==> config.mk <==
export PLATFORM = ihp-sg13g2
export DESIGN_NAME = ss_pkt_arbiter
export DESIGN_NICKNAME = d
export VERILOG_FILES = /design/src/rtl/ss_pkt_arbiter.sv
export SDC_FILE = /design/constraint.sdc
export NUM_CORES = 1
export LEC_CHECK = 0
export BUFFER_PORTS_ARGS = -buffer_cell sg13g2_buf_2
export CORE_ASPECT_RATIO = 1.25
export CORE_MARGIN = 20
export CORE_UTILIZATION = 30
export CTS_CLUSTER_DIAMETER = 50
export DETAILED_ROUTE_END_ITERATION = 10
export SETUP_SLACK_MARGIN = 0.4
export SYNTH_ARGS = -nofsm -noshare
export SYNTH_HDL_FRONTEND = slang
export SYNTH_SLANG_ARGS = --single-unit
==> constraint.sdc <==
create_clock -name clk -period 3.1 [get_ports clk]
set_input_delay 0.155 -clock clk [delete_from_list [all_inputs] [get_ports clk]]
set_output_delay 0.155 -clock clk [all_outputs]
set_load 0.02 [all_outputs]
==> src/rtl/ss_pkt_arbiter.sv <==
// ss_pkt_arbiter: N-input to 1-output stream arbiter with packet-locked
// round-robin grants and a registered output stage.
// Optional build macro SS_ARB_SRC_TAG_EN: when defined, the low SRC_W bits of
// out_user carry the index of the input that owns the current packet.
module ss_pkt_arbiter #(
  parameter int N_IN   = 4,
  parameter int DATA_W = 64,
  parameter int KEEP_W = DATA_W / 8,
  parameter int USER_W = 8,
  parameter int SRC_W  = $clog2(N_IN)
) (
  input  logic                     clk,
  input  logic                     rst,
  input  logic [N_IN-1:0]          in_valid,
  output logic [N_IN-1:0]          in_ready,
  input  logic [N_IN*DATA_W-1:0]   in_data,
  input  logic [N_IN*KEEP_W-1:0]   in_keep,
  input  logic [N_IN-1:0]          in_last,
  input  logic [N_IN*USER_W-1:0]   in_user,
  output logic                     out_valid,
  input  logic                     out_ready,
  output logic [DATA_W-1:0]        out_data,
  output logic [KEEP_W-1:0]        out_keep,
  output logic                     out_last,
  output logic [USER_W-1:0]        out_user,
  output logic [N_IN-1:0]          grant,
  output logic                     busy
);

  typedef enum logic {
    IDLE = 1'b0,
    LOCK = 1'b1
  } state_t;

  state_t            state;
  logic [SRC_W-1:0]  rr_ptr;
  logic [SRC_W-1:0]  owner;
  logic [SRC_W-1:0]  sel_idx;
  logic              sel_found;
  logic              accept;
  logic              in_fire;
  logic [USER_W-1:0] user_next;

  logic [DATA_W-1:0] data_arr [N_IN];
  logic [KEEP_W-1:0] keep_arr [N_IN];
  logic [USER_W-1:0] user_arr [N_IN];

  genvar gi;
  for (gi = 0; gi < N_IN; gi++) begin : g_unpack
    assign data_arr[gi] = in_data[gi*DATA_W +: DATA_W];
    assign keep_arr[gi] = in_keep[gi*KEEP_W +: KEEP_W];
    assign user_arr[gi] = in_user[gi*USER_W +: USER_W];
  end

  // Round-robin search: first requesting input starting at rr_ptr, wrapping.
  always_comb begin
    sel_idx   = '0;
    sel_found = 1'b0;
    for (int k = 0; k < N_IN; k++) begin
      if (!sel_found && in_valid[SRC_W'((int'(rr_ptr) + k) % N_IN)]) begin
        sel_found = 1'b1;
        sel_idx   = SRC_W'((int'(rr_ptr) + k) % N_IN);
      end
    end
  end

  // The output register can take a beat when empty or draining this cycle;
  // only the owner sees that, everyone else is held off by the zero grant bits.
  assign accept   = !out_valid || out_ready;
  assign in_ready = grant & {N_IN{accept}};
  assign in_fire  = |(in_valid & in_ready);
  assign busy     = (state == LOCK);

`ifdef SS_ARB_SRC_TAG_EN
  localparam logic [USER_W-1:0] SRC_MASK = USER_W'((1 << SRC_W) - 1);

  if (USER_W < SRC_W) begin : g_user_width_check
    $error("ss_pkt_arbiter: USER_W must be at least SRC_W when source tagging is enabled");
  end

  assign user_next = (user_arr[owner] & ~SRC_MASK) | USER_W'(owner);
`else
  assign user_next = user_arr[owner];
`endif

  // Arbitration FSM, round-robin pointer and the registered output slice.
  always_ff @(posedge clk or negedge rst) begin
    if (!rst) begin
      state     <= IDLE;
      rr_ptr    <= '0;
      owner     <= '0;
      grant     <= '0;
      out_valid <= 1'b0;
      out_data  <= '0;
      out_keep  <= '0;
      out_last  <= 1'b0;
      out_user  <= '0;
    end else begin
      case (state)
        IDLE: begin
          if (sel_found) begin
            state <= LOCK;
            owner <= sel_idx;
            grant <= {{(N_IN-1){1'b0}}, 1'b1} << sel_idx;
          end
        end
        LOCK: begin
          if (in_fire && in_last[owner]) begin
            state  <= IDLE;
            grant  <= '0;
            rr_ptr <= (owner == SRC_W'(N_IN - 1)) ? '0 : owner + 1'b1;
          end
        end
        default: begin
          state <= IDLE;
          grant <= '0;
        end
      endcase

      if (in_fire) begin
        out_valid <= 1'b1;
        out_data  <= data_arr[owner];
        out_keep  <= keep_arr[owner];
        out_last  <= in_last[owner];
        out_user  <= user_next;
      end else if (out_valid && out_ready) begin
        out_valid <= 1'b0;
      end
    end
  end

endmodule

==> run_results.csv, run 1 <==
group,metric,value,unit
critical_path,cp.required,3280,ps
route,dr.pass1.iters,4,
global_routing,antenna_found_initial,0,
clock_network,clkSinkCount,91,
floorplanning,io_pins,422,
global_routing,use_metal2,19.54,%
floorplanning,die_w,203.4,microns
timing,timing.final.hold_violations,0,
status,violations,"fanout limit",
clock_network,post-cts-setup-buffers,0,
placed_design,dpl.hpwl,28.04,mm
critical_path,endpoint_kind,"flop",
synthesis,syn_area_per_cell,29.81,sq um
finish,final_area,14600,sq um
floorplanning,fp.dieArea,49690,sq um
synthesis,synth_cell_types,24,
timing,setup_violations,0,
pwr,leakage,1255,nW
clock_network,cts_tree,"built",
synthesis,synthMuxAreaShare,45.67,%
global_routing,grt-busiest-layer,"Metal2",
critical_path,rrSetupSlack,1330,ps
run,cap_violations,0,
clock_network,cts_resized,0,
pwr,powerDensity,494.3,nW/um^2
finish,area_growth,45.74,%
clock_network,clkTransAtPathRegs,30,ps
placed_design,placed_area,13820,sq um
finish,post-route-util,44.64,%
timing,drv_fanout,1,
placed_design,gp_congestion,0.6317,
global_routing,grt_max_degree,17,
synthesis,synth-simple-area-share,2.065,%
critical_path,crit_cells,6,
synthesis,ys_ff_latch,91,
synthesis,synth.yosys.seq_area_share,44.51,%
critical_path,cpLargestDelayFamily,"buffers and inverters",
synthesis,synth_comb_area_leader,"multiplexers",
timing,period_needed,1769,ps
global_routing,grt-ovfl-total,0,
synthesis,syn-num-nets,667,
critical_path,crit_slowest_cell,"a22oi_1",
finish,fillerInstances,1881,
pwr,peakVddDrop,0.005416,V
floorplanning,initial_core_util,30.63,%
route,drt-initial-drc-count,143,
critical_path,crit_arrival,1950,ps
critical_path,crit_buf_inv,3,
critical_path,r2r_cells,6,
global_routing,grt_use_metal4,0,%
synthesis,synthCells,336,
synthesis,yosys-top-cells-count,"91 x dfrbpq_1, 82 x mux2_1, 81 x mux4_1",
clock_network,cts-root-buf,"buf_8",
critical_path,cp-start-kind,"flop",
critical_path,worstPathMaxFanout,8,
route,drc,0,
finish,nNetsFinal,1137,
global_routing,grt_pass1_vias,5345,
route,drt.antenna.violating_nets,0,
clock_network,cts_buffer_depth,2,
timing,period_share,57.07,%
clock_network,htree_levels,4,
timing,rsz0062_at_grt,"no",
route,wl,32.01,mm
timing,max_freq,565.2,MHz
synthesis,netlist.area_leader.share,44.51,%
critical_path,crit_type,"reg -> reg",
synthesis,synthFlopType,"dfrbpq_1",
clock_network,ctsHoldBuffers,0,
timing,fin_skew,4.632,ps
hold_path,hp-class,"in -> async",
floorplanning,chipHeight,244.3,microns
floorplanning,core,32700,sq um
timing,tightestPinTransition,541.9,ps
synthesis,ys_warn_count,1,
route,vias,4673,
critical_path,worst_path_most_repeated_cell,"a22oi_1",
finish,drive_gt1_share,55.01,%
route,vias_per_cell,5.776,
timing,finalSetupTns,0,ps
floorplanning,taps,0,
route,wire_per_inst,39.57,microns
placed_design,port_buffers,421,
pwr,p_total,7.216,mW
timing,slew_violations,0,
status,outcome,"complete, but fails checks",
critical_path,max_stage_delay,460,ps
clock_network,clock_latency,300,ps
floorplanning,rows,53,
finish,n_antenna_cell,0,
synthesis,netlist_area,10020,sq um
synthesis,synth.most_common_cell,"dfrbpq_1",
global_routing,grt_pass1_wl,44.51,mm
global_routing,globalRouteTotalUtil,8.255,%
clock_network,cts-buffers-inserted,17,
synthesis,synth-compound-area-share,2.734,%
synthesis,synth_top_cell_by_area,"dfrbpq_1",
synthesis,synthTopCellsByArea,"dfrbpq_1 45%, mux4_1 31%, mux2_1 15%, buf_8 2.6%, buf_4 1.2%",
critical_path,path_cells,"a22oi_1 > a22oi_1 > buf_4 > buf_2 > buf_1 > mux2_1",
timing,slew_headroom,78.39,%
global_routing,grt_use_metal3,14.10,%
synthesis,synth_xor_area_share,0.1449,%
[worst paths after layout]
check | startpoint | end
hold / removal | rst | out_valid
setup / recovery | grant[1] | out_data[26]
max in group asynchronous | rst | out_data[25]
setup reg to reg | grant[1] | out_data[26]
min in group clk | in_valid[3] | out_valid
hold reg to reg | out_last | out_last
[routing by layer]
metal | wire [microns] | part of all wire (%)
Metal4 | 192 | 0.60
Metal2 | 16780 | 52
Metal5 | 0 | 0
Metal3 | 15040 | 47
[cells by family after synthesis]
family,Yosys count
mux,163
flops,91
buf+inv,35
compound gates,26
simple gates,20
xor+xnor,1
[cell type report]
cell class                      instances  area (sq um)  share of cell area [%]
Clock buffer                           17         749.3                   5.134
Clock inverter                          5         27.22                  0.1865
Inverter                                5         27.22                  0.1865
Multi-Input combinational cell        210          5069                   34.73
Sequential cell                        91          4458                   30.54
Timing Repair Buffer                  481          4266                   29.22
[registers in the layout (all words and copies together), names as in the netlist]
name,cells
out_user,8
out_keep,8
out_valid,1
out_last,1
rr_ptr,2
out_data,64
grant,4
busy,1
owner,2
[cell usage in the layout (no fill, tap or decap)]
master    instances
nand3_1           1
a221oi_1          2
buf_4             1
inv_1            10
mux4_1           81
nor2b_1           2
nor2_2            1
a21oi_1           5
or3_1             1
mux2_1           82
nand2b_1          3
nor4_2            2
xor2_1            1
buf_2           423
buf_8             1
nand2_1           4
a22oi_1           3
nand2_2           1
a21o_1            6
and2_1            4
nor3_1            1
o21ai_1          10
buf_16           16
dfrbpq_1         91
buf_1            57
[report_power, final]
group | switching (mW) | internal (mW)
combinational | 1.40 | 2.00
clock | 0.359 | 0.776
sequential | 0.231 | 2.44
total | 1.99 | 5.22
[stage by stage]
step	std cells	setup slack, ps	hold slack, ps
after floorplan	336	2123	252.0
after global placement	787	1315	292.8
after detailed placement	787	1207	301.9
after CTS	809	1225	59.52
after global routing	809	1106	65.20
final	809	1331	72.63
Note: power is estimated with default switching activity, not from simulation.
==> run 2: changes to the inputs <==
- clock period: 3.1 -> 1.9 ns (I/O delays scaled with it)
==> run_results.csv, run 2 (synthesis results as in run 1) <==
group,metric,value,unit
placed_design,placed_area,13990,sq um
finish,nNetsFinal,1150,
timing,setup_ws,671.8,ps
route,wire_per_inst,40.73,microns
timing,slew_violations,0,
clock_network,ctsHoldBuffers,0,
floorplanning,io_pins,422,
route,vias,4759,
timing,finalSetupTns,0,ps
clock_network,cts_tree,"built",
timing,setup_violations,0,
clock_network,cts_buffer_depth,2,
global_routing,grt-ovfl-total,0,
placed_design,gp_congestion,0.6382,
finish,post-route-util,45.26,%
finish,n_antenna_cell,0,
route,vias_per_cell,5.790,
route,wl,33.48,mm
floorplanning,taps,0,
finish,final_area,14800,sq um
route,drt.antenna.violating_nets,0,
clock_network,clkTransAtPathRegs,30,ps
timing,rsz0062_at_grt,"no",
finish,top_regs,"out_data: 64 flops, out_keep: 8 flops, out_user: 8 flops",
global_routing,antenna_found_initial,0,
placed_design,pre_cts_ws,450.7,ps
finish,regMostFlops,"out_data",
clock_network,clkSinkCount,91,
finish,fillerInstances,1896,
timing,slew_headroom,83.61,%
timing,drv_fanout,1,
critical_path,cp-start-kind,"flop",
route,wl_metal4,522,microns
placed_design,port_buffers,421,
floorplanning,initial_core_util,30.63,%
clock_network,cts-root-buf,"buf_8",
timing,tightestPinTransition,411.0,ps
global_routing,grt_max_degree,17,
floorplanning,chipHeight,244.3,microns
critical_path,endpoint_kind,"flop",
clock_network,clock_latency,310,ps
critical_path,worstPathMaxFanout,8,
route,drt-initial-drc-count,153,
timing,timing.final.hold_violations,0,
floorplanning,fp.dieArea,49690,sq um
timing,max_freq,814.2,MHz
hold_path,hp-class,"in -> async",
finish,final_common_cell,"buf_2",
status,outcome,"complete, but fails checks",
critical_path,crit_type,"reg -> reg",
pwr,leakage,1242,nW
critical_path,cp.required,2080,ps
run,cap_violations,0,
clock_network,cts-buffers-inserted,17,
global_routing,grt_pass1_vias,5504,
placed_design,dpl.hpwl,29.16,mm
status,violations,"fanout limit",
finish,multi_input_area,5069,sq um
route,top_layer,"Metal4",
floorplanning,core,32700,sq um
timing,fin_skew,17.34,ps
route,drc,0,
finish,area_growth,47.75,%
finish,final_cell_mix,"434 x buf_2, 91 x dfrbpq_1, 82 x mux2_1",
critical_path,crit_arrival,1410,ps
clock_network,htree_levels,4,
floorplanning,rows,53,
timing,period_needed,1228,ps
global_routing,grt_pass1_wl,46.61,mm
finish,drive_gt1_share,56.33,%
floorplanning,die_w,203.4,microns
route,route.metal3.wl,15.62,mm
route,dr.pass1.iters,4,
finish,largest_reg_flops,64,
finish,register_area,4458,sq um
global_routing,globalRouteTotalUtil,8.705,%
pwr,powerDensity,807.7,nW/um^2
timing,period_share,64.64,%
route,drt-metal2-wl,17.34,mm
pwr,peakVddDrop,0.008867,V
[run 2: changes by cell type in the layout (fill, tap and decap cells not counted), sizes merged]
cell	delta
buf	+13
[run 2: path summary, 6_finish.rpt]
kind                        startpoint      endpoint  slack (ps)  cells past startpoint
max                           owner[1]  out_data[24]         670                      4
min                                rst      grant[3]          80                      1
max reg2reg                   owner[1]  out_data[24]         670                      4
min reg2reg                   out_last      out_last         300                      2
max in group asynchronous          rst     out_valid        1280                      3
min in group clk           in_valid[3]     out_valid         100                      3
[run 2: area by class of cell]
cell class | instances | area share (%)
multi-input combinational | 210 | 34.26
clock buffer | 17 | 5.064
timing repair buffer | 494 | 30.19
sequential | 91 | 30.13
inverter | 5 | 0.1839
clock inverter | 5 | 0.1839
[run 2: metal layers]
metal   global-route usage, %  vias up
Metal1                      -     2489
Metal2                  21.02     2222
Metal3                  14.43       48
Metal4                 0.1535        0
Metal5                      0        -
[run 2: metrics by stage]
step / total power [mW] / instances / hold slack [ps]
global placement: 10.10 / 798 / 295.9
detailed placement: 10.13 / 798 / 298.5
global route: 12.51 / 822 / 66.88
finish: 11.95 / 822 / 76.97
floorplan: 8.519 / 336 / 192.0
CTS: 12.04 / 820 / 81.50
[run 2: where the power goes]
| part | switching [mW] | internal, mW |
|---|---|---|
| clock network | 0.595 | 1.27 |
| logic | 2.35 | 3.39 |
| registers | 0.360 | 3.99 |
| total | 3.30 | 8.65 |
[run 2: critical path, stage by stage (launching register included)]
cell,delay (ps)
dfrbpq_1,290
buf_1,240
buf_1,270
mux4_1,190
mux2_1,120
[run 2: what timing repair did]
item | CTS | global route
gates resized for setup | 0 | 0
endpoints found under the setup margin | 0 | 12
setup buffers | 0 | 2
hold endpoints to repair | 0 | 0
==> run 3: changes to the inputs <==
- clock period: 1.9 -> 1.1 ns (I/O delays scaled with it)
==> run_results.csv, run 3 (synthesis results as in run 1) <==
group,metric,value,unit
floorplanning,taps,0,
global_routing,grt-ovfl-total,0,
route,wl,32.88,mm
placed_design,gp_congestion,0.6423,
clock_network,clkSinkCount,91,
timing,period_share,98.86,%
timing,max_freq,919.6,MHz
pwr,powerDensity,1450,nW/um^2
placed_design,dpl.hpwl,27.77,mm
critical_path,rr_endpoint,"out_keep[3]",
pwr,peakVddDrop,0.01507,V
finish,stdcell_count,871,
floorplanning,rows,53,
finish,regMostFlops,"out_data",
timing,rsz0062_at_grt,"yes",
critical_path,endpoint_kind,"flop",
floorplanning,io_pins,422,
timing,fin_skew,6.841,ps
clock_network,cts-root-buf,"buf_8",
clock_network,cts-buffers-inserted,17,
finish,area_growth,74.02,%
placed_design,port_buffers,421,
route,drt-initial-drc-count,160,
clock_network,cts_buffer_depth,2,
placed_design,dpl.cell_count,805,
critical_path,r2r_start,"grant[2]",
route,drc,0,
placed_design,placed_area,14470,sq um
finish,nNetsFinal,1189,
finish,final_common_cell,"buf_2",
status,outcome,"complete, but fails checks",
finish,drive_gt1_share,66.59,%
finish,top_regs,"out_data: 64 flops, out_keep: 8 flops, out_user: 8 flops",
finish,largest_reg_flops,64,
floorplanning,initial_core_util,30.63,%
route,wl_metal4,211,microns
global_routing,globalRouteTotalUtil,8.398,%
pwr,leakage,1158,nW
route,vias,4895,
clock_network,clock_latency,300,ps
run,cap_violations,0,
critical_path,cp-start-kind,"flop",
timing,drv_fanout,1,
status,violations,"fanout limit",
global_routing,grt_pass1_wl,45.42,mm
global_routing,antenna_found_initial,0,
route,vias_per_cell,5.620,
route,route.metal3.wl,14.76,mm
finish,final_cell_mix,"374 x buf_2, 98 x buf_8, 82 x mux2_1",
route,drt.antenna.violating_nets,0,
global_routing,grt_pass1_vias,5546,
floorplanning,core,32700,sq um
clock_network,clkTransAtPathRegs,30,ps
critical_path,worstPathMaxFanout,6,
route,dr.pass1.iters,4,
finish,fillerInstances,1709,
global_routing,grt_max_degree,17,
timing,timing.final.hold_violations,0,
critical_path,crit_type,"reg -> reg",
clock_network,htree_levels,4,
timing,period_needed,1087,ps
floorplanning,die_w,203.4,microns
floorplanning,fp.dieArea,49690,sq um
critical_path,r2r_cells,7,
finish,n_antenna_cell,0,
route,drt-metal2-wl,17.91,mm
hold_path,hp-class,"in -> async",
route,wire_per_inst,37.75,microns
critical_path,crit_arrival,1270,ps
finish,final_area,17430,sq um
critical_path,cp.required,1280,ps
clock_network,ctsHoldBuffers,0,
timing,slew_headroom,84.36,%
timing,setup_violations,0,
timing,tightestPinTransition,392.2,ps
critical_path,rrSetupSlack,10,ps
timing,slew_violations,0,
timing,timing.hold.ws,26.00,ps
floorplanning,chipHeight,244.3,microns
clock_network,cts_tree,"built",
[run 3: changes by cell type in the layout (fill, tap and decap cells not counted), sizes merged]
cell / previous run / this run
buf: 511 / 560
[run 3: worst max-delay path by stage]
stage / slack [ps] / from / cells past startpoint / end
2_1_floorplan: 170 / grant[2] / 5 / out_data[0]
3_3_place_gp: -40 / grant[2] / 5 / out_data[57]
3_5_place_dp: -200 / grant[2] / 6 / out_data[40]
4_1_cts: 10 / grant[2] / 6 / out_data[8]
5_1_grt: -60 / grant[2] / 7 / out_data[9]
6_report: 10 / grant[2] / 7 / out_keep[3]
[run 3: metrics by stage]
step | util [%] | TNS [ps] | power [mW] | worst slack (ps)
5_1_grt | 53.31 | -655.4 | 26.29 | -55.83
4_1_cts | 49.55 | 0 | 23.11 | 11.27
3_5_place_dp | 44.25 | -3120 | 18.13 | -202.3
3_3_place_gp | 44.22 | -685.3 | 18.08 | -42.89
2_1_floorplan | - | 0 | 14.89 | 172.2
6_report | 53.31 | 0 | 25.27 | 12.59
[run 3: area by class of cell]
type                            instances  area [sq um]  share of cell area (%)
Clock inverter                          5         27.22                  0.1562
Inverter                                5         29.03                  0.1666
Sequential cell                        91          4561                   26.17
Multi-Input combinational cell        210          5106                   29.29
Timing Repair Buffer                  533          6884                   39.50
Clock buffer                           27         821.9                   4.716
[run 3: routing by layer]
layer	track usage [%]	part of all wire, %
Metal2	20.27	54
Metal3	14.04	45
Metal4	0	0.64
Metal5	0	0
[run 3: power by group]
group	switching, mW	internal, mW
clock	1.04	2.29
sequential	0.792	7.09
combinational	4.59	9.47
total	6.42	18.8
[run 3: timing repair]
item,in CTS,in global routing
setup endpoints to repair,103,158
setup buffers,19,15
gates resized for setup,70,129
pin swaps,13,9
[run 3: worst max-delay path, stage by stage (launching register included)]
cell and delay, ps:
dfrbpq_2 180, a22oi_1 90, a22oi_1 160, buf_2 150
buf_16 90, buf_16 70, buf_16 70, mux2_1 150
